This design was run with a modified .lib file in place of the original IHP SG13G2 PDK's. Gate delays, capacitances and power were changed (see the excerpt below), so these are not the results of the original IHP SG13G2. The PDK's .lef, .gds and wire RC files are unchanged.

[src/rtl/vedic_pkg.sv]
// rtl/vedic_pkg.sv - shared widths and partial-product type for the Vedic multiplier
package vedic_pkg;

    localparam int OPW   = 4;
    localparam int PW    = 8;
    localparam int HALFW = 2;

    // One 2x2 Urdhva-Tiryagbhyam partial product (max 3*3 = 9)
    typedef logic [OPW-1:0] pp_t;

endpackage

[src/rtl/vedic_mul2.sv]
// rtl/vedic_mul2.sv - combinational 2x2 Vedic multiplier (AND terms plus two half adders)
module vedic_mul2
    import vedic_pkg::*;
(
    input  logic [HALFW-1:0] a,
    input  logic [HALFW-1:0] b,
    output pp_t              q
);

    logic t_lo;
    logic t_cross0;
    logic t_cross1;
    logic t_hi;
    logic c_mid;

    assign t_lo     = a[0] & b[0];
    assign t_cross0 = a[1] & b[0];
    assign t_cross1 = a[0] & b[1];
    assign t_hi     = a[1] & b[1];

    // First half adder sums the two crosswise terms
    assign c_mid = t_cross0 & t_cross1;

    // Second half adder folds the crosswise carry into the vertical high term
    assign q = {t_hi & c_mid, t_hi ^ c_mid, t_cross0 ^ t_cross1, t_lo};

endmodule

[src/rtl/vedic_mul4_pipe.sv]
// rtl/vedic_mul4_pipe.sv - two-stage valid/ready pipelined 4x4 Vedic multiplier
module vedic_mul4_pipe
    import vedic_pkg::*;
(
    input  logic          clk,
    input  logic          rst_n,
    input  logic          in_valid,
    output logic          in_ready,
    input  logic [OPW-1:0] a,
    input  logic [OPW-1:0] b,
    output logic          out_valid,
    input  logic          out_ready,
    output logic [PW-1:0] p
);

    pp_t q0_c, q1_c, q2_c, q3_c;
    pp_t s1_q0, s1_q1, s1_q2, s1_q3;
    logic s1_v;
    logic s1_en;
    logic s2_en;

    logic [PW-1:0] q0_w, q1_w, q2_w, q3_w;
    logic [PW-1:0] mid_w;
    logic [PW-1:0] p_next;

    vedic_mul2 u_q0 (.a(a[1:0]), .b(b[1:0]), .q(q0_c));
    vedic_mul2 u_q1 (.a(a[3:2]), .b(b[1:0]), .q(q1_c));
    vedic_mul2 u_q2 (.a(a[1:0]), .b(b[3:2]), .q(q2_c));
    vedic_mul2 u_q3 (.a(a[3:2]), .b(b[3:2]), .q(q3_c));

    // A stage may load when it is empty or its contents leave this cycle
    assign s2_en    = !out_valid || out_ready;
    assign s1_en    = !s1_v || s2_en;
    assign in_ready = s1_en;

    // Recombine partial products at full product width so no carry is lost
    assign q0_w   = {{(PW-OPW){1'b0}}, s1_q0};
    assign q1_w   = {{(PW-OPW){1'b0}}, s1_q1};
    assign q2_w   = {{(PW-OPW){1'b0}}, s1_q2};
    assign q3_w   = {{(PW-OPW){1'b0}}, s1_q3};
    assign mid_w  = q1_w + q2_w;
    assign p_next = q0_w + (mid_w << 2) + (q3_w << 4);

    // S1 valid bit: cleared by reset, otherwise tracks upstream when S1 may load
    always_ff @(posedge clk or negedge rst_n) begin
        if (!rst_n) begin
            s1_v <= 1'b0;
        end else if (s1_en) begin
            s1_v <= in_valid;
        end
    end

    // S1 partial products: payload only, meaningful solely while s1_v is set
    always_ff @(posedge clk) begin
        if (s1_en) begin
            s1_q0 <= q0_c;
            s1_q1 <= q1_c;
            s1_q2 <= q2_c;
            s1_q3 <= q3_c;
        end
    end

    // S2 final product and valid: held while downstream stalls, zeroed by reset
    always_ff @(posedge clk or negedge rst_n) begin
        if (!rst_n) begin
            out_valid <= 1'b0;
            p         <= '0;
        end else if (s2_en) begin
            out_valid <= s1_v;
            p         <= p_next;
        end
    end

endmodule

[config.mk]
export PLATFORM = ihp-sg13g2
export DESIGN_NAME = vedic_mul4_pipe
export DESIGN_NICKNAME = d
export VERILOG_FILES = /design/src/rtl/vedic_pkg.sv /design/src/rtl/vedic_mul2.sv /design/src/rtl/vedic_mul4_pipe.sv
export SDC_FILE = /design/constraint.sdc
export NUM_CORES = 1
export LEC_CHECK = 0
export BUFFER_PORTS_ARGS = -buffer_cell sg13g2_buf_2
export CORE_MARGIN = 20
export CORE_UTILIZATION = 52
export CTS_BUF_LIST = sg13g2_buf_16
export CTS_CLUSTER_DIAMETER = 40
export CTS_CLUSTER_SIZE = 5
export DETAILED_ROUTE_END_ITERATION = 16
export LIB_FILES = /design/modified/sg13g2_stdcell_typ_1p20V_25C.lib
export PLACE_DENSITY = 0.77
export RECOVER_POWER = 50
export SYNTH_ARGS = -nofsm -noshare
export SYNTH_HDL_FRONTEND = slang
export SYNTH_SLANG_ARGS = --single-unit
[constraint.sdc]
create_clock -name clk -period 1.2 [get_ports clk]
set_input_delay 0.06 -clock clk [delete_from_list [all_inputs] [get_ports clk]]
set_output_delay 0.06 -clock clk [all_outputs]
set_load 0.02 [all_outputs]
[ihp-sg13g2_excerpts/config.mk]
# Excerpt of ihp-sg13g2/config.mk
# The design's config.mk overrides what is set with ?=.
export DONT_USE_CELLS += \
sg13g2_lgcp_1 \
sg13g2_sighold \
sg13g2_slgcp_1 \
sg13g2_dfrbp_2
export IO_PLACER_V ?= Metal2
export IO_PLACER_H ?= Metal3
export MIN_ROUTING_LAYER    ?= Metal2
export MAX_ROUTING_LAYER    ?= Metal5
[ihp-sg13g2_excerpts/tech.lef]
# Excerpt of ihp-sg13g2/lef/sg13g2_tech.lef
LAYER Metal2
  TYPE ROUTING ;
  DIRECTION VERTICAL ;
  PITCH 0.48 ;
  WIDTH 0.20 ;
END Metal2
LAYER Metal3
  TYPE ROUTING ;
  DIRECTION HORIZONTAL ;
  PITCH 0.42 ;
  WIDTH 0.20 ;
END Metal3
LAYER Metal4
  TYPE ROUTING ;
  DIRECTION VERTICAL ;
  PITCH 0.48 ;
  WIDTH 0.20 ;
END Metal4
LAYER Metal5
  TYPE ROUTING ;
  DIRECTION HORIZONTAL ;
  PITCH 0.42 ;
  WIDTH 0.20 ;
END Metal5
# Excerpt of ihp-sg13g2/lef/sg13g2_stdcell.lef
SITE CoreSite
  CLASS CORE ;
  SIZE 0.48 BY 3.78 ;
END CoreSite
[ihp-sg13g2_excerpts/setRC.tcl]
# Excerpt of ihp-sg13g2/setRC.tcl
# kohm/um and pF/um, for estimates until the routed wires are extracted.
set_layer_rc -layer Metal2 -resistance 2.53519E-03 -capacitance 1.69121E-04
set_layer_rc -layer Metal3 -resistance 1.54329E-03 -capacitance 1.82832E-04
set_layer_rc -layer Metal4 -resistance 6.31424E-04 -capacitance 1.66454E-04
set_layer_rc -layer Metal5 -resistance 6.84051E-04 -capacitance 8.57431E-05
set_wire_rc -signal -resistance 2.07259E-03 -capacitance 1.73072E-04
set_wire_rc -clock -resistance 2.48603E-03 -capacitance 1.44812E-04
[ihp-sg13g2_excerpts/modified/cells.lib]
/* Modified .lib (not the original IHP SG13G2 values) */
/* An excerpt, not the whole library; the values are the modified ones that the flow read. Cells:
   for some kinds of gate, the type with the most total area after synthesis (run 1). Some cells of
   the worst setup path after layout (run 1) are included. Delay tables are given for some arcs of
   that path, cut to the rows and columns near its slews and loads. Where several tables fit an
   arc's edges, the slowest sets its delay; tables that set no delay on this path are left out.
   Further tables are examples, with their first few index points only. Everything else is left out.
   */
/* /design/modified/sg13g2_stdcell_typ_1p20V_25C.lib (modified) */
library (sg13g2_stdcell_typ_1p20V_25C) {
  delay_model : table_lookup;
  capacitive_load_unit (1,pf);
  leakage_power_unit : "1pW";
  time_unit : "1ns";
  voltage_unit : "1V";
  input_threshold_pct_fall : 50;
  input_threshold_pct_rise : 50;
  nom_voltage : 1.2;
  output_threshold_pct_fall : 50;
  output_threshold_pct_rise : 50;
  slew_lower_threshold_pct_fall : 20;
  slew_lower_threshold_pct_rise : 20;
  slew_upper_threshold_pct_fall : 80;
  slew_upper_threshold_pct_rise : 80;
  power_lut_template (POWER_7x7ds1) {
    variable_1 : input_transition_time;
    variable_2 : total_output_net_capacitance;
  }
  lu_table_template (TIMING_DELAY_7x7ds1) {
    variable_1 : input_net_transition;
    variable_2 : total_output_net_capacitance;
  }
  power_lut_template (passive_POWER_7x1ds1) {
    variable_1 : input_transition_time;
  }
  cell (sg13g2_a21o_1) {
    area : 12.7008;
    cell_leakage_power : 194.704;
    pin (X) {
      direction : "output";
      function : "((A1*A2)+B1)";
      max_capacitance : 0.3;
    }
    pin (A1) {
      direction : "input";
      capacitance : 0.00250017;
    }
    pin (A2) {
      direction : "input";
      capacitance : 0.00258275;
    }
    pin (B1) {
      direction : "input";
      capacitance : 0.0024211;
    }
  }
  cell (sg13g2_a21oi_2) {
    area : 14.5152;
    pin (Y) {
      direction : "output";
      function : "!((A1*A2)+B1)";
      max_capacitance : 0.6;
      timing () {
        related_pin : "A1";
        timing_sense : negative_unate;
        timing_type : combinational;
        cell_rise (TIMING_DELAY_7x7ds1) {
          index_1 ("0.0186, 0.0966");
          index_2 ("0.001, 0.0468, 0.078");
          values ( \
            "0.039701, 0.166024, 0.250172", \
            "0.062587, 0.19613, 0.280707" \
          );
        }
      }
    }
    pin (A1) {
      direction : "input";
      capacitance : 0.005348;
    }
    pin (A2) {
      direction : "input";
      capacitance : 0.00559386;
    }
    pin (B1) {
      direction : "input";
      capacitance : 0.0051889;
    }
  }
  cell (sg13g2_and2_1) {
    area : 9.072;
    cell_leakage_power : 126.601;
    pin (X) {
      direction : "output";
      function : "(A*B)";
      max_capacitance : 0.3;
    }
    pin (A) {
      direction : "input";
      capacitance : 0.00343246;
    }
    pin (B) {
      direction : "input";
      capacitance : 0.00342376;
    }
  }
  cell (sg13g2_and3_1) {
    area : 12.7008;
    pin (X) {
      direction : "output";
      function : "(A*B*C)";
      max_capacitance : 0.3;
      timing () {
        related_pin : "C";
        timing_sense : positive_unate;
        timing_type : combinational;
        cell_rise (TIMING_DELAY_7x7ds1) {
          index_1 ("0.0186, 0.0966, 0.174");
          index_2 ("0.001, 0.0234");
          values ( \
            "0.102966, 0.178324", \
            "0.132, 0.208011", \
            "0.152779, 0.230248" \
          );
        }
      }
    }
    pin (A) {
      direction : "input";
      capacitance : 0.00342322;
    }
    pin (B) {
      direction : "input";
      capacitance : 0.00339445;
    }
    pin (C) {
      direction : "input";
      capacitance : 0.00340535;
    }
  }
  cell (sg13g2_buf_1) {
    area : 7.2576;
    cell_leakage_power : 123.555;
    pin (X) {
      direction : "output";
      function : "A";
      max_capacitance : 0.3;
    }
    pin (A) {
      direction : "input";
      capacitance : 0.00262553;
    }
  }
  cell (sg13g2_buf_2) {
    area : 9.072;
    pin (X) {
      direction : "output";
      function : "A";
      max_capacitance : 0.6;
      timing () {
        related_pin : "A";
        timing_sense : positive_unate;
        timing_type : combinational;
        cell_rise (TIMING_DELAY_7x7ds1) {
          index_1 ("0.0186, 0.0966, 0.174");
          index_2 ("0.001, 0.0468");
          values ( \
            "0.0644785, 0.145132", \
            "0.107535, 0.189431", \
            "0.135393, 0.218993" \
          );
        }
      }
    }
    pin (A) {
      direction : "input";
      capacitance : 0.00303834;
    }
  }
  cell (sg13g2_dfrbpq_1) {
    area : 48.9888;
    cell_leakage_power : 633.04;
    pin (Q) {
      direction : "output";
      function : "IQ";
      max_capacitance : 0.3;
    }
    pin (CLK) {
      direction : "input";
      capacitance : 0.00279738;
      internal_power () {
        rise_power (passive_POWER_7x1ds1) {
          index_1 ("0.0186, 0.0966, 0.174");
          values ( \
            "0.0149132, 0.0143917, 0.0144273" \
          );
        }
      }
    }
    pin (D) {
      direction : "input";
      capacitance : 0.00143382;
    }
    pin (RESET_B) {
      direction : "input";
      capacitance : 0.00513753;
    }
    ff (IQ,IQN) {
      clear : "RESET_B'";
      clocked_on : "CLK";
      next_state : "D";
    }
  }
  cell (sg13g2_dfrbpq_2) {
    area : 50.8032;
    pin (Q) {
      direction : "output";
      function : "IQ";
      max_capacitance : 0.6;
      timing () {
        related_pin : "CLK";
        timing_sense : non_unate;
        timing_type : rising_edge;
        cell_rise (TIMING_DELAY_7x7ds1) {
          index_1 ("0.0186, 0.0966");
          index_2 ("0.001, 0.0468, 0.078");
          values ( \
            "0.190926, 0.272739, 0.322397", \
            "0.233732, 0.315535, 0.365155" \
          );
        }
      }
    }
    pin (CLK) {
      direction : "input";
      capacitance : 0.00280685;
    }
    pin (D) {
      direction : "input";
      capacitance : 0.00143751;
    }
    pin (RESET_B) {
      direction : "input";
      capacitance : 0.00518203;
    }
    ff (IQ,IQN) {
      clear : "RESET_B'";
      clocked_on : "CLK";
      next_state : "D";
    }
  }
  cell (sg13g2_inv_1) {
    area : 5.4432;
    cell_leakage_power : 52.9227;
    pin (Y) {
      direction : "output";
      function : "!(A)";
      max_capacitance : 0.3;
      timing () {
        related_pin : "A";
        timing_sense : negative_unate;
        timing_type : combinational;
        cell_rise (TIMING_DELAY_7x7ds1) {
          index_1 ("0.0186, 0.0966");
          index_2 ("0.001, 0.0234");
          values ( \
            "0.0240607, 0.0993294", \
            "0.0466051, 0.149033" \
          );
        }
      }
    }
    pin (A) {
      direction : "input";
      capacitance : 0.00392841;
    }
  }
  cell (sg13g2_mux2_1) {
    area : 18.144;
    cell_leakage_power : 364.582;
    pin (X) {
      direction : "output";
      function : "(!S*A0)+(S*A1)";
      max_capacitance : 0.3;
      timing () {
        related_pin : "A0";
        timing_sense : positive_unate;
        timing_type : combinational;
        cell_rise (TIMING_DELAY_7x7ds1) {
          index_1 ("0.0186, 0.0966");
          index_2 ("0.001, 0.0234, 0.039");
          values ( \
            "0.0606548, 0.114873, 0.148953", \
            "0.08792, 0.142394, 0.176548" \
          );
        }
      }
    }
    pin (A0) {
      direction : "input";
      capacitance : 0.00333666;
    }
    pin (A1) {
      direction : "input";
      capacitance : 0.00346153;
    }
    pin (S) {
      direction : "input";
      capacitance : 0.00606037;
    }
  }
  cell (sg13g2_nand2_1) {
    area : 7.2576;
    cell_leakage_power : 103.994;
    pin (Y) {
      direction : "output";
      function : "!(A*B)";
      max_capacitance : 0.3;
      timing () {
        related_pin : "A";
        timing_sense : negative_unate;
        timing_type : combinational;
        cell_rise (TIMING_DELAY_7x7ds1) {
          index_1 ("0.0186, 0.0966");
          index_2 ("0.001, 0.0234, 0.039");
          values ( \
            "0.0224908, 0.0859917, 0.128795", \
            "0.0432685, 0.128218, 0.172548" \
          );
        }
      }
      internal_power () {
        related_pin : "B";
        rise_power (POWER_7x7ds1) {
          index_1 ("0.0186, 0.0966, 0.174");
          index_2 ("0.001, 0.0234");
          values ( \
            "0.00214833, 0.00231082", \
            "0.00198032, 0.00216089", \
            "0.00210844, 0.00209298" \
          );
        }
      }
    }
    pin (A) {
      direction : "input";
      capacitance : 0.00268391;
    }
    pin (B) {
      direction : "input";
      capacitance : 0.00276965;
    }
  }
  cell (sg13g2_nor2_1) {
    area : 7.2576;
    cell_leakage_power : 133.507;
    pin (Y) {
      direction : "output";
      function : "!(A+B)";
      max_capacitance : 0.3;
      timing () {
        related_pin : "A";
        timing_sense : negative_unate;
        timing_type : combinational;
        cell_rise (TIMING_DELAY_7x7ds1) {
          index_1 ("0.0186, 0.0966, 0.174");
          index_2 ("0.001, 0.0234");
          values ( \
            "0.0343973, 0.141792", \
            "0.0538007, 0.167313", \
            "0.0643438, 0.189581" \
          );
        }
      }
    }
    pin (A) {
      direction : "input";
      capacitance : 0.00319271;
    }
    pin (B) {
      direction : "input";
      capacitance : 0.00306501;
    }
  }
  cell (sg13g2_o21ai_1) {
    area : 9.072;
    cell_leakage_power : 112.71;
    pin (Y) {
      direction : "output";
      function : "!((A1+A2)*B1)";
      max_capacitance : 0.3;
      timing () {
        related_pin : "A2";
        timing_sense : negative_unate;
        timing_type : combinational;
        cell_fall (TIMING_DELAY_7x7ds1) {
          index_1 ("0.0186, 0.0966, 0.174");
          index_2 ("0.001, 0.0234");
          values ( \
            "0.0279189, 0.0949078", \
            "0.0444216, 0.119806", \
            "0.0534426, 0.140333" \
          );
        }
      }
      internal_power () {
        related_pin : "B1";
        rise_power (POWER_7x7ds1) {
          index_1 ("0.0186, 0.0966, 0.174");
          index_2 ("0.001, 0.0234, 0.039");
          values ( \
            "0.00181245, 0.00236207, 0.00235391", \
            "0.00164831, 0.00210947, 0.00215118", \
            "0.001807, 0.00195466, 0.00210059" \
          );
        }
      }
    }
    pin (A1) {
      direction : "input";
      capacitance : 0.00357384;
    }
    pin (A2) {
      direction : "input";
      capacitance : 0.00354104;
    }
    pin (B1) {
      direction : "input";
      capacitance : 0.00340221;
    }
  }
  cell (sg13g2_or2_1) {
    area : 9.072;
    cell_leakage_power : 159.704;
    pin (X) {
      direction : "output";
      function : "(A+B)";
      max_capacitance : 0.3;
      timing () {
        related_pin : "A";
        timing_sense : positive_unate;
        timing_type : combinational;
        cell_rise (TIMING_DELAY_7x7ds1) {
          index_1 ("0.0186, 0.0966");
          index_2 ("0.001, 0.0234, 0.039");
          values ( \
            "0.060876, 0.132128, 0.179036", \
            "0.101013, 0.17283, 0.219795" \
          );
        }
      }
    }
    pin (A) {
      direction : "input";
      capacitance : 0.00269094;
    }
    pin (B) {
      direction : "input";
      capacitance : 0.00250386;
    }
  }
  cell (sg13g2_tiehi) {
    area : 7.2576;
    cell_leakage_power : 58.6468;
    pin (L_HI) {
      direction : "output";
      function : "1";
    }
  }
  cell (sg13g2_xnor2_1) {
    area : 14.5152;
    cell_leakage_power : 272.674;
    pin (Y) {
      direction : "output";
      function : "!(A^B)";
      max_capacitance : 0.3;
      timing () {
        related_pin : "B";
        timing_sense : positive_unate;
        timing_type : combinational;
        when : "A";
        cell_rise (TIMING_DELAY_7x7ds1) {
          index_1 ("0.0966, 0.174");
          index_2 ("0.001, 0.0234, 0.039");
          values ( \
            "0.0732416, 0.123123, 0.154664", \
            "0.0888257, 0.13936, 0.171051" \
          );
        }
      }
    }
    pin (A) {
      direction : "input";
      capacitance : 0.00539692;
    }
    pin (B) {
      direction : "input";
      capacitance : 0.00488478;
    }
  }
}
The following results are with the modified .lib, not the original.
== After elaboration in Yosys (flattened, before gate mapping) ==
Cells that the tools add are included.

* RAM bits: 0
* ROM bits: 0
* Word-level logic and storage cells: 46
* Memories: 0
* Bits in latches: 0
* Bits of input ports: 12
* Output and inout port bits: 10
* Register bits after elaboration: 26

* Shift operators: 0
* Divide/modulo/power cells: 0
* Reductions and logical operators: 4
* Magnitude comparators: 0
* Bitwise operators: 32
* Add/subtract/negate cells: 3
* Mux-type cells: 0
* Eq/ne operators: 0
* Multipliers: 0

{| class="wikitable"
|+ Operator list
! kind !! number
|-
| $and A1 B1 Y1 || 24
|-
| $add A4 B7 Y8 || 1
|-
| $add A8 B8 Y8 || 1
|-
| $xor A1 B1 Y1 || 8
|-
| $add A4 B4 Y5 || 1
|-
| $logic_not A1 Y1 || 2
|-
| $logic_or A1 B1 Y1 || 2
|}

== Logic depth before layout (Yosys ltp) ==
Gate-level depths: netlist (run 1).

* Depth in word-level cells: 3
* Depth in mapped cells: 9
* Gate-level depth less buffers: 8

== By module ==
Synthesis (run 1) repeated with hierarchy kept, for this count alone.

* Cells, all modules: 152
* Area, all modules: 2667.1 µm²

{| class="wikitable"
|+ By module, submodules not included
! module !! times used !! area each (µm²) !! cells each
|-
| vedic_mul4_pipe || 1 || 2369.5 || 120
|-
| vedic_mul2 || 4 || 74.4 || 8
|}

== Worst setup path before layout (run 1) ==
No wires, ideal clock.

* Path type: reg-to-reg
* Start: reg s1_q2[0]
* End: reg p[6]
* Data arrival time: 1.173 ns
* Data required time: 1.061 ns
* Stages on the path, launching flop included: 10
* Slack: -0.113 ns
* Cells stage by stage: dfrbpq_1 buf_8 and3_1 o21ai_1 xor2_1 a21oi_2 nor2_2 or4_1 or2_1 nand4_1

* Cells in the longest elaborated chain, start to end: 3

{| class="wikitable"
|+ RTL lines
! what !! line !! RTL
|-
| start: declaration || vedic_mul4_pipe.sv:17 || <nowiki>pp_t s1_q0, s1_q1, s1_q2, s1_q3;</nowiki>
|-
| start signal: assignment || vedic_mul4_pipe.sv:58 || <nowiki>s1_q2 <= q2_c;</nowiki>
|-
| $add A4 B4 Y5 || vedic_mul4_pipe.sv:41 || <nowiki>assign mid_w = q1_w + q2_w;</nowiki>
|-
| $add A4 B7 Y8 || vedic_mul4_pipe.sv:42 || <nowiki>assign p_next = q0_w + (mid_w << 2) + (q3_w << 4);</nowiki>
|-
| $add A8 B8 Y8 || vedic_mul4_pipe.sv:42 ||
|-
| end signal: assignment || vedic_mul4_pipe.sv:70 || <nowiki>p <= p_next;</nowiki>
|-
| end: declaration || vedic_mul4_pipe.sv:13 || <nowiki>output logic [PW-1:0] p</nowiki>
|}

Every way passes these cells.
A chain may end at the register's enable or synchronous reset.

== Worst setup path in the final report (run 1) ==
* Start: reg s1_q2[0]
* End: reg p[7]

Same word-level chain as after synthesis.

== Use of the excerpt's cells after synthesis (run 1) ==
{| class="wikitable"
|+ Cells by type
! library cell !! number !! area (µm²)
|-
| dfrbpq_1 || 26 || 1273.7
|-
| o21ai_1 || 28 || 254.0
|-
| nand2_1 || 30 || 217.7
|-
| xnor2_1 || 15 || 217.7
|-
| nor2_1 || 9 || 65.3
|-
| a21o_1 || 4 || 50.8
|-
| inv_1 || 8 || 43.5
|-
| and2_1 || 4 || 36.3
|-
| buf_1 || 5 || 36.3
|-
| mux2_1 || 2 || 36.3
|-
| or2_1 || 4 || 36.3
|-
| and3_1 || 2 || 25.4
|-
| a21oi_2 || 1 || 14.5
|-
| buf_2 || 1 || 9.1
|-
| tiehi || 1 || 7.3
|-
| types not in the excerpt (14) || 41 || 457.1
|-
| all cells || 181 || 2781.4
|}

== Cell delays on the worst setup path of the routed design (run 1) ==
Extracted parasitics: loads include the wires, and delays are computed at the effective capacitance, not at the whole load.

* Path type: reg-to-reg
* Clock arrival at the launching flip-flop: 0.1607 ns

{| class="wikitable"
|+ Arcs
! library cell !! arc !! transitions !! wire delay to the input (ns) !! input slew (ns) !! load (pF) !! cell delay (ns) !! output arrival (ns)
|-
| dfrbpq_2 || CLK -> Q || rise -> rise || 0.0000 || 0.0261 || 0.0345 || 0.2546 || 0.4153
|-
| and3_1 || C -> X || rise -> rise || 0.0006 || 0.0919 || 0.0082 || 0.1546 || 0.5706
|-
| o21ai_1 || A1 -> Y || rise -> fall || 0.0000 || 0.0509 || 0.0126 || 0.0771 || 0.6478
|-
| xor2_1 || B -> X || fall -> fall || 0.0001 || 0.0649 || 0.0137 || 0.0982 || 0.7461
|-
| a21oi_2 || A1 -> Y || fall -> rise || 0.0001 || 0.0784 || 0.0362 || 0.1582 || 0.9044
|-
| buf_2 || A -> X || rise -> rise || 0.0002 || 0.1608 || 0.0102 || 0.1474 || 1.0520
|-
| o21ai_1 || A2 -> Y || rise -> fall || 0.0001 || 0.0433 || 0.0042 || 0.0429 || 1.0951
|-
| a221oi_1 || A1 -> Y || fall -> rise || 0.0000 || 0.0449 || 0.0075 || 0.1627 || 1.2578
|-
| xnor2_1 || B -> Y || rise -> rise || 0.0001 || 0.1484 || 0.0042 || 0.0909 || 1.3488
|-
| a21oi_1 || A2 -> Y || rise -> fall || 0.0000 || 0.0615 || 0.0024 || 0.0613 || 1.4101
|}

* Data arrival time: 1.4102 ns
* Data required time: 1.2219 ns
* Slack: -0.1882 ns

The following results are with the modified .lib, not the original.
==> results of run 1 <==
==> kinds of logic after synthesis <==
family,Yosys count,synth area share
DFF,26,0.458
buffers and inverters,15,0.0404
xor gates and xnor gates,19,0.0992
muxes,2,0.0130
other,1,0.00261
AOI/OAI and AO/OA,43,0.153
and+or+nand+nor,75,0.234
==> through the flow <==
| step | cells | setup TNS (ns) | util | area (µm²) |
|---|---|---|---|---|
| 6_report | 258 | -0.374 | 0.723 | 3590 |
| 3_5_place_dp | 245 | -0.419 | 0.666 | 3310 |
| 2_1_floorplan | 196 | -0.145 | - | 2900 |
| 3_3_place_gp | 245 | -0.247 | 0.666 | 3310 |
| 5_1_grt | 258 | -0.573 | 0.723 | 3590 |
| 4_1_cts | 257 | -0.270 | 0.723 | 3590 |
==> sequential cells by signal, indices dropped and copies added, names as in the netlist <==
signal	cells
s1_q2	4
s1_q1	4
s1_q0	4
p	8
s1_v	1
out_valid	1
s1_q3	4
==> path summary, 6_finish.rpt <==
path	cells past startpoint	startpoint	endpoint
worst max-delay path	9	s1_q2[0]$_DFFE_PP_	p[7]$_DFFE_PN0P_
worst min-delay path	2	in_valid	s1_v$_DFFE_PN0P_
worst max register to register	9	s1_q2[0]$_DFFE_PP_	p[7]$_DFFE_PN0P_
worst min register to register	2	p[5]$_DFFE_PN0P_	p[5]$_DFFE_PN0P_
max in group asynchronous	2	rst_n	s1_v$_DFFE_PN0P_
min in group asynchronous	1	rst_n	p[2]$_DFFE_PN0P_
==> cells in the final DEF (no fill, tap or decap), types with 5 or more instances in the layout <==
master | netlist | routed
o21ai_1 | 28 | 28
dfrbpq_1 | 26 | 22
nand4_1 | 10 | 10
a21oi_1 | 5 | 5
inv_1 | 8 | 9
xnor2_1 | 15 | 15
buf_2 | 1 | 12
tiehi | 1 | 16
nand2_1 | 30 | 30
nor3_1 | 5 | 5
nor2_1 | 9 | 9
buf_1 | 5 | 47
buf_16 | 0 | 5
==> per-layer routing <==
layer	wire length, µm	part of all wire	global-route usage
Metal5	0	0	0
Metal3	2140	0.42	0.0833
Metal4	110	0.022	0
Metal2	2840	0.56	0.154
==> power by group through the flow <==
stage / logic, mW / clock network [mW] / registers, mW
final: 0.551 / 1.41 / 1.83
after global placement: 0.538 / 0 / 1.83
after detailed placement: 0.550 / 0 / 1.84
after global routing: 0.595 / 1.46 / 1.84
after CTS: 0.565 / 1.42 / 1.83
after floorplan: 0.299 / 0 / 1.86
==> cell type report <==
type | count | area (µm²)
clock inverters | 2 | 10.9
flip-flops and latches | 26 | 1280
fillers | 237 | 1370
tie cells | 16 | 116
multi-input cells | 139 | 1400
clock buffers | 5 | 227
repair buffers | 62 | 512
inverters | 8 | 45.4
==> worst max-delay path, delay by kind of cell (launching register included) <==
kind                      cells  cell delay, ns
buffers and inverters         1            0.15
xor gates and xnor gates      2            0.19
and+or+nand+nor               1            0.15
DFF                           1            0.25
AOI/OAI and AO/OA             5            0.50
==> cells in the mapped netlist (all sizes together) <==
| master | count |
|---|---|
| inv | 8 |
| xor2 | 4 |
| and3 | 2 |
| mux2 | 2 |
| nand2b | 3 |
| or4 | 1 |
| a22oi | 3 |
| nor2 | 10 |
| tiehi | 1 |
| o21ai | 28 |
| nor3 | 5 |
| nor4 | 1 |
| a21oi | 6 |
| a21o | 4 |
| dfrbpq | 26 |
| nor2b | 3 |
| nand2 | 31 |
| or2 | 4 |
| xnor2 | 15 |
| a221oi | 2 |
| buf | 7 |
| or3 | 1 |
| nand4 | 10 |
| and2 | 4 |
==> timing repair <==
action,4_1_cts,5_1_grt
setup endpoints to repair,2,3
pin swaps,4,2
resized for setup,5,1
hold buffers,0,0
setup buffers,5,1
==> results.md, run 1 <==
- Vias per Instance: 5.58
- Crit path kind: flop to flop
- Rel. slew slack: 0.904
- Number of distinct library cells after synthesis: 29
- CTS Buf Count: 5
- WL/cell: 19.7 µm
- Final min period: 1.39 ns
- Worst-path cell chain: and3_1 -> o21ai_1 -> xor2_1 -> a21oi_2 -> buf_2 -> o21ai_1 -> a221oi_1 -> xnor2_1 -> a21oi_1
- Register-to-register setup slack: -0.19 ns
- Pwr Total: 3.79 mW
- Top cells by area, synth: dfrbpq_1 46%, o21ai_1 9.1%, nand2_1 7.8%
- Largest net degree at the start of global routing: 9
- DRT Wirelength: 5.09 mm
- Congestion Overflow GR: 0
- Worst path max stage delay: 0.25 ns
- Max-Cap Viols: 0
- Crit path required time: 1.22 ns
- WP data arrival: 1.41 ns
- Setup ws final: -0.188 ns
- Site Rows: 18
- Final Skew: 0.00176 ns
- Seq cells post-synth: 26
- DRC: 0
- Final Setup Violations: 2
- Seq pwr share: 0.483
- YS warnings: 1
- Pwr per Cell Area: 1050 mW/mm²
- Latest clock arrival within the worst-skew pair: 0.16 ns
- Failing checks: setup timing
- Max clock buf depth: 2
- IO Port Bufs: 21
- # IOs: 22
- Lkg Pwr: 118 nW
- Post-DP HPWL: 3.87 mm
- Die area: 0.0128 mm²
- Status: complete, but fails checks
- Clock share of power: 0.371
- Final hold vios: 0
- Die X-Extent: 113 µm
- Worst-Margin Slew: 0.242 ns
- GRT Util Overall: 0.0571
- RSZ-0062 raised after global routing: yes
- CTS H-tree lvls: 2
- Layout cell share with drive strength beyond 1: 0.112
- Sequential area share after synthesis: 0.458
- TritonCTS Sinks: 26
- Tap Cells: 0
- Switch Pwr: 0.570 mW
- Post-Place Setup Slack: -0.223 ns
- First-pass iteration count of the detailed router: 4
- Cell Int Power: 3.22 mW
- Avg Cell Area, Syn: 15.4 µm²
- Net Sw Frac: 0.150
- Final worst path period share: 1.16
- Max-fanout violation count: 0
- Starting Density: 0.560
- Yosys top cell by area: dfrbpq_1
- Startpoint types: flop
- Share of the synthesized area in the top cell type: 0.458
- CTS root buf: buf_16
- Area grow syn2layout: 29.1%
- Post-route ant nets: 0
- Floorplan Core Area: 0.00496 mm²
- CTS tree: done
- Crit path capture type: flop
- Final Net Count: 270
- Vias in the first global route: 1390
- Die Span Y: 113 µm
- Vias: 1440
- Hold Slack: 0.0704 ns
- Final Max Slew Viols: 0
- Clock-pin transition on the worst setup and hold timing paths: 0.03 ns
- Initial drt markers: 77
- Antenna cells: 0
- CP Max Fanout: 8
- Peak VDD IR: 0.00735 V
- Initial antenna violation count: 0
- Comb power frac: 0.145
- Max Clk Rate: 720 MHz
- Hold crit path type: input port to flop
- Cells after Synth: 181
- Global-route wire length before repair: 8.10 mm
- Slowest-stage cell, CP: dfrbpq_2
- Netlist Area Pre-Place: 0.00278 mm²
- Most used cell along the critical path: o21ai_1
- RePlAce Congestion: 0.512
Note: power is estimated with default switching activity, not from simulation.
==> run 2: changes to the inputs <==
- CORE_UTILIZATION: 52 -> 57
- PLACE_DENSITY: 0.77 -> 0.8
- clock period: 1.2 -> 1.5 ns (I/O delays scaled with it)
The following results are with the modified .lib, not the original.
==> run 2 against run 1 <==
The run now ends clean. Clock skew hardly changed. Sequential cell count stayed put. Maximum frequency is 3.9% lower. Via count is 3.3% lower. Sequential share of layout area is 2.6 points higher. Highest routed layer unchanged.
==> results.md, run 2 (synthesis results as in run 1) <==
- CTS tree: done
- Lkg Pwr: 101 nW (-14%)
- Vias in the first global route: 1338 (-3.7%)
- CTS root buf: buf_16
- Final Net Count: 243 (-10%)
- WP data arrival: 1.46 ns (+0.05 ns)
- WL/cell: 21.5 µm (+9.0%)
- Pwr per Cell Area: 885 mW/mm² (-16%)
- Vias per Instance: 6.03 (+8.0%)
- DRC: 0 (unchanged)
- Worst path max stage delay: 0.27 ns (+0.02 ns)
- Die X-Extent: 110 µm (-2.9%)
- Tap Cells: 0 (unchanged)
- # IOs: 22 (unchanged)
- Post-Place Setup Slack: 0.0433 ns (+0.266 ns)
- Hold buffers post-CTS: 0 (unchanged)
- Largest register FFs: 8 (unchanged)
- Reg-to-Reg Start: s1_q2[1]$_DFFE_PP_
- Setup ws final: 0.0550 ns (+0.243 ns)
- Max-fanout violation count: 0 (unchanged)
- Final Skew: 0.00178 ns (+0.0000272 ns)
- GRT Util Overall: 0.0591 (+0.00203)
- Final hold vios: 0 (unchanged)
- Most frequent cells in the layout: 30 x nand2_1, 28 x o21ai_1, 24 x dfrbpq_1
- Hold crit path type: input port to flop
- Register-to-register setup slack: 0.06 ns (+0.24 ns)
- Floorplan Core Area: 0.00447 mm² (-9.9%)
- Cell Int Power: 2.52 mW (-22%)
- First-pass iteration count of the detailed router: 4 (unchanged)
- Clock share of power: 0.377 (+0.006)
- Stages on the worst setup path: 9 (unchanged)
- IO Port Bufs: 21 (unchanged)
- CTS Buf Count: 5 (unchanged)
- Max Clk Rate: 692 MHz (-3.9%)
- Clock-pin transition on the worst setup and hold timing paths: 0.03 ns (about the same)
- Largest Register: p
- Leading cell type in the layout, fill and taps excluded: nand2_1
- Setup crit start: s1_q2[1]$_DFFE_PP_
- Site Rows: 17 (-1)
- RePlAce Congestion: 0.515 (+0.45%)
- TritonCTS Sinks: 26 (unchanged)
- WP buf/inv: 1 (unchanged)
- Placed Area: 0.00311 mm² (-5.9%)
- Max-Cap Viols: 0 (unchanged)
- Total Neg Setup Slack: 0 ns (+0.374 ns)
- Crit path required time: 1.52 ns (+0.30 ns)
- Congestion Overflow GR: 0 (unchanged)
- Worst-Margin Slew: 0.261 ns (+0.0195 ns)
- Seq pwr share: 0.495 (+0.012)
- Layout cell share with drive strength beyond 1: 0.0996 (-0.0128)
- Peak VDD IR: 0.00987 V (+34%)
- Status: complete, no violations
- Startpoint types: flop
- Max clock buf depth: 2 (unchanged)
- Final worst path period share: 0.963 (-0.194)
- Final Max Slew Viols: 0 (unchanged)
- Final Setup Violations: 0 (-2)
- Most used cell along the critical path: o21ai_1
- CP Max Fanout: 7 (-1)
- Reg2reg end: p[7]$_DFFE_PN0P_
- Net Sw Frac: 0.147 (-0.00348)
- Reg2reg path depth: 9 (unchanged)
- Antenna cells: 0 (unchanged)
- Latest clock arrival within the worst-skew pair: 0.16 ns (about the same)
- Crit path kind: flop to flop
- Crit path capture type: flop
- Die Span Y: 110 µm (-2.9%)
- Vias: 1392 (-3.3%)
- CTS H-tree lvls: 2 (unchanged)
- Non-Filler Instances: 231 (-10%)
- DP Cell Count: 224 (-8.6%)
- Initial antenna violation count: 0 (unchanged)
- Switch Pwr: 0.435 mW (-24%)
- Post-cts resize count: 0 (-5)
- Largest net degree at the start of global routing: 9 (unchanged)
- RSZ-0062 raised after global routing: yes
- DRT Wirelength: 4.97 mm (-2.4%)
- Comb power frac: 0.128 (-0.017)
- Die area: 0.0121 mm² (-5.7%)
- Post-DP HPWL: 3.93 mm (+1.5%)
- Hold Slack: 0.105 ns (+0.0349 ns)
- Starting Density: 0.622 (+0.0616)
- Area grow syn2layout: 20.1%
- Worst-path cell chain: and3_1 -> o21ai_1 -> xor2_1 -> a21oi_2 -> buf_1 -> o21ai_1 -> a221oi_1 -> xnor2_1 -> a21oi_1
- Slowest-stage cell, CP: dfrbpq_1
- Global-route wire length before repair: 7.97 mm (-1.6%)
- Rel. slew slack: 0.896 (-0.00778)
- Layout fillers: 202 (-15%)
- CP top delay family: compound AO/OA/AOI/OAI gates
- Post-route ant nets: 0 (unchanged)
- Design Area, Final: 0.00334 mm² (-7.0%)
- Final min period: 1.44 ns (+0.0567 ns)
- Crit path capture: p[7]$_DFFE_PN0P_
- Setup Buffers After CTS: 0 (-5)
- Initial drt markers: 79 (+2.6%)
run 2: cell types whose count changed in the layout (fill, tap and decap cells not counted), sizes merged:
cell / previous run / this run
buf: 67 / 40
run 2: routing by layer:
| layer | wire length, µm | GRT usage | share of wire | vias up |
|---|---|---|---|---|
| Metal2 | 2710 | 0.162 | 0.55 | 633 |
| Metal1 | - | - | - | 724 |
| Metal4 | 177 | 0.000395 | 0.036 | 0 |
| Metal3 | 2080 | 0.0845 | 0.42 | 35 |
| Metal5 | 0 | 0 | 0 | - |
run 2: worst min-delay path by stage:
stage,startpoint,to,cells after the start
finish,in_valid,s1_v$_DFFE_PN0P_,2
global route,in_valid,s1_v$_DFFE_PN0P_,2
floorplan,a[1],s1_q0[2]$_DFFE_PP_,2
global placement,in_valid,s1_v$_DFFE_PN0P_,2
CTS,in_valid,s1_v$_DFFE_PN0P_,2
detailed placement,in_valid,s1_v$_DFFE_PN0P_,2
run 2: cell type report:
type                    instances  area (µm²)  share of cell area
clock buffers                   5         227              0.0679
clock inverters                 2        10.9             0.00326
inverters                       8        45.4              0.0136
multi-input cells             139        1390               0.416
flip-flops and latches         26        1280               0.382
tie cells                      16         116              0.0348
repair buffers                 35         276              0.0826
run 2: power by group through the flow:
stage	sequential, mW	clock, mW	combinational [mW]
after floorplan	1.49	0	0.236
after global placement	1.47	0	0.382
after detailed placement	1.47	0	0.393
after CTS	1.47	1.12	0.397
after global routing	1.47	1.14	0.411
final	1.46	1.11	0.378
run 2: metrics by stage:
step                 util  total power [mW]
finish              0.747              2.96
global route        0.747              3.03
CTS                 0.749              2.99
detailed placement  0.696              1.87
global placement    0.696              1.85
floorplan               -              1.73
run 2: worst reg2reg max path, delay by kind of cell (launching register included):
kind            cells  stage delay [ns]
simple gates        1             0.17
compound gates      5             0.52
flops               1             0.27
xor+xnor            2             0.19
buf+inv             1             0.15
==> run 3: changes to the inputs <==
--- a/config.mk
+++ b/config.mk
@@ -7,5 +7,7 @@
 export LEC_CHECK = 0
+export ABC_AREA = 1
 export BUFFER_PORTS_ARGS = -buffer_cell sg13g2_buf_2
+export CAP_MARGIN = 20
 export CORE_MARGIN = 20
-export CORE_UTILIZATION = 57
+export CORE_UTILIZATION = 56
 export CTS_BUF_LIST = sg13g2_buf_16
@@ -15,3 +17,3 @@
 export LIB_FILES = /design/modified/sg13g2_stdcell_typ_1p20V_25C.lib
-export PLACE_DENSITY = 0.8
+export PLACE_DENSITY = 0.81
 export RECOVER_POWER = 50
==> constraint.sdc (replaced) <==
create_clock -name clk -period 1.5 [get_ports clk]
set_input_delay 0.45 -clock clk [delete_from_list [all_inputs] [get_ports clk]]
set_output_delay 0.45 -clock clk [all_outputs]
set_load 0.02 [all_outputs]
The following results are with the modified .lib, not the original.
==> run 3 against run 2 <==
Die area decreased by 7.2%. Critical path depth fell by 3. Setup slack better by 0.038 ns. Sequential power hardly changed. Largest cell class is now flip-flops and latches.
==> results.md, run 3 <==
- Startpoint types: input port
- Vias in the first global route: 1086 (-19%)
- Initial drt markers: 46 (-42%)
- First-pass iteration count of the detailed router: 4 (unchanged)
- WL/cell: 19.2 µm (-11%)
- Crit path kind: input port to output pin
- Hold crit path type: flop to flop
- Final min period: 1.41 ns (-0.0379 ns)
- Final hold vios: 0 (unchanged)
- Initial antenna violation count: 0 (unchanged)
- RePlAce Congestion: 0.533 (+3.6%)
- Vias: 1053 (-24%)
- # IOs: 22 (unchanged)
- CTS H-tree lvls: 2 (unchanged)
- Clock-pin transition on the worst setup and hold timing paths: 0.02 ns (about the same)
- CTS root buf: buf_16
- Hold path start: p[6]$_DFFE_PN0P_
- TritonCTS Sinks: 26 (unchanged)
- Crit path capture type: output pin
- Post-Place Setup Slack: 0.135 ns (+0.0915 ns)
- Most frequent cells in the layout: 38 x nand2_1, 26 x o21ai_1, 26 x dfrbpq_1
- Final worst path period share: 0.938 (-0.0253)
- CTS tree: done
- Setup ws final: 0.0929 ns (+0.0379 ns)
- Post-cts resize count: 0 (unchanged)
- Vias per Instance: 5.32 (-12%)
- Number of distinct library cells after synthesis: 22 (-24%)
- CTS Buf Count: 5 (unchanged)
- Worst-Margin Slew: 0.245 ns (-0.0165 ns)
- Latest clock arrival within the worst-skew pair: 0.16 ns (about the same)
- Max-fanout violation count: 0 (unchanged)
- Metal3 Wirelength: 1.64 mm (-21%)
- Post-DP HPWL: 3.08 mm (-22%)
- Share of the synthesized area in the top cell type: 0.525 (+0.0671)
- Sequential area share after synthesis: 0.525 (+0.0671)
- Area grow syn2layout: 22.4%
- Die X-Extent: 106 µm (-3.7%)
- Max-Cap Viols: 0 (unchanged)
- Pwr per Cell Area: 969 mW/mm² (+9.5%)
- Hold buffers post-CTS: 0 (unchanged)
- Max Clk Rate: 711 MHz (+2.7%)
- CP Max Fanout: 5 (-2)
- WP data arrival: 0.96 ns (-0.50 ns)
- Congestion Overflow GR: 0 (unchanged)
- Cells after Synth: 151 (-17%)
- Final Net Count: 210 (-14%)
- WL Metal4: 133 µm (-25%)
- Antenna cells: 0 (unchanged)
- Seq cells post-synth: 26 (unchanged)
- GRT Util Overall: 0.0510 (-0.00816)
- Largest net degree at the start of global routing: 9 (unchanged)
- Global-route wire length before repair: 6.18 mm (-22%)
- Netlist Area Pre-Place: 0.00243 mm² (-13%)
- Final Max Slew Viols: 0 (unchanged)
- Largest Register: p
- Post-route ant nets: 0 (unchanged)
- Leading cell type in the layout, fill and taps excluded: nand2_1
- Reg-to-Reg Start: s1_q2[0]$_DFFE_PP_
- Top cells by area, synth: dfrbpq_1 53%, nand2_1 11%, o21ai_1 9.7%
- DRT Wirelength: 3.80 mm (-24%)
- Final Skew: 0.00112 ns (-0.000667 ns)
- Starting Density: 0.614 (-0.00748)
- Final Setup Violations: 0 (unchanged)
- Setup Buffers After CTS: 0 (unchanged)
- DRC: 0 (unchanged)
- Floorplan Core Area: 0.00395 mm² (-12%)
- Max clock buf depth: 2 (unchanged)
- Die Span Y: 106 µm (-3.7%)
- RSZ-0062 raised after global routing: no
- Total Neg Setup Slack: 0 ns (unchanged)
- Largest register FFs: 8 (unchanged)
- Crit path required time: 1.05 ns (-0.47 ns)
- Layout cell share with drive strength beyond 1: 0.111 (+0.0115)
- Count leader, synth: nand2_1
- Yosys top cell by area: dfrbpq_1
- Lkg Pwr: 84.2 nW (-17%)
- Layout fillers: 193 (-4.5%)
- Rel. slew slack: 0.902 (+0.00656)
- Ys flop type: dfrbpq_1
- Site Rows: 16 (-1)
- YS warnings: 1 (unchanged)
- Setup crit start: out_ready
- Top cells by count, synth: 38 x nand2_1, 26 x dfrbpq_1, 26 x o21ai_1, 13 x xnor2_1, 10 x inv_1
- Peak VDD IR: 0.00689 V (-30%)
- Avg Cell Area, Syn: 16.1 µm² (+4.5%)
- Die area: 0.0112 mm² (-7.2%)
- IO Port Bufs: 21 (unchanged)
- Metal2 wire length: 2.01 mm (-26%)
- Tap Cells: 0 (unchanged)
- Status: complete, no violations
==> run 3: cell types whose count changed after synthesis, moves of 3 or more <==
cell     before  now
nand2_1      30   38
nor2_1        9    6
a21o_1        4    0
nor3_1        5    0
a21oi_1       5    1
and2_1        4    0
nand4_1      10    3
a22oi_1       3    0
==> run 3: where the power goes <==
group,total [mW],switching (mW),internal [mW]
sequential,1.45,0.0344,1.42
combinational,0.313,0.156,0.156
clock,1.11,0.199,0.911
==> run 3: cell families (layout without fill, tap and decap cells) <==
logic type,Yosys count,after routing,synth area share
AOI/OAI and AO/OA,29,29,0.113
xor gates and xnor gates,18,18,0.108
buffers and inverters,15,47,0.0381
DFF,26,26,0.525
muxes,2,2,0.0150
other,1,16,0.00299
and+or+nand+nor,60,60,0.198
==> run 3: stage by stage <==
step	instances	cell area [µm²]	hold WS, ns	util	power (mW)
2_1_floorplan	166	2530	0.285	-	1.67
3_3_place_gp	191	2750	0.294	0.697	1.79
3_5_place_dp	191	2750	0.299	0.697	1.80
4_1_cts	198	2990	0.309	0.757	2.92
5_1_grt	198	2970	0.323	0.752	2.95
6_report	198	2970	0.304	0.752	2.88
==> run 3: final cells by class <==
cell class / count / area [µm²] / area share
Timing Repair Buffer: 29 / 230 / 0.0776
Sequential cell: 26 / 1270 / 0.429
Inverter: 11 / 61.7 / 0.0208
Tie cell: 16 / 116 / 0.0391
Clock buffer: 5 / 227 / 0.0764
Clock inverter: 2 / 10.9 / 0.00367
Multi-Input combinational cell: 109 / 1050 / 0.353
==> run 3: critical path, cell delays in order <==
cell and delay [ns]:
buf_2 0.06, nor2b_1 0.07, inv_1 0.07, nor2_2 0.06
inv_1 0.10, buf_2 0.14
==> run 3: layer usage <==
layer   part of all wire  global-route usage
Metal2              0.53               0.136
Metal3              0.43              0.0757
Metal4             0.035                   0
Metal5            0.0032                   0
==> run 3: worst paths after layout <==
kind / endpoint / cells past startpoint / slack (ns)
max: in_ready / 6 / 0.09
max reg2reg: p[7]$_DFFE_PN0P_ / 9 / 0.36
min reg2reg: p[6]$_DFFE_PN0P_ / 2 / 0.30
min in group asynchronous: p[1]$_DFFE_PN0P_ / 1 / 0.52
max in group asynchronous: p[7]$_DFFE_PN0P_ / 2 / 0.64
min: p[6]$_DFFE_PN0P_ / 2 / 0.30
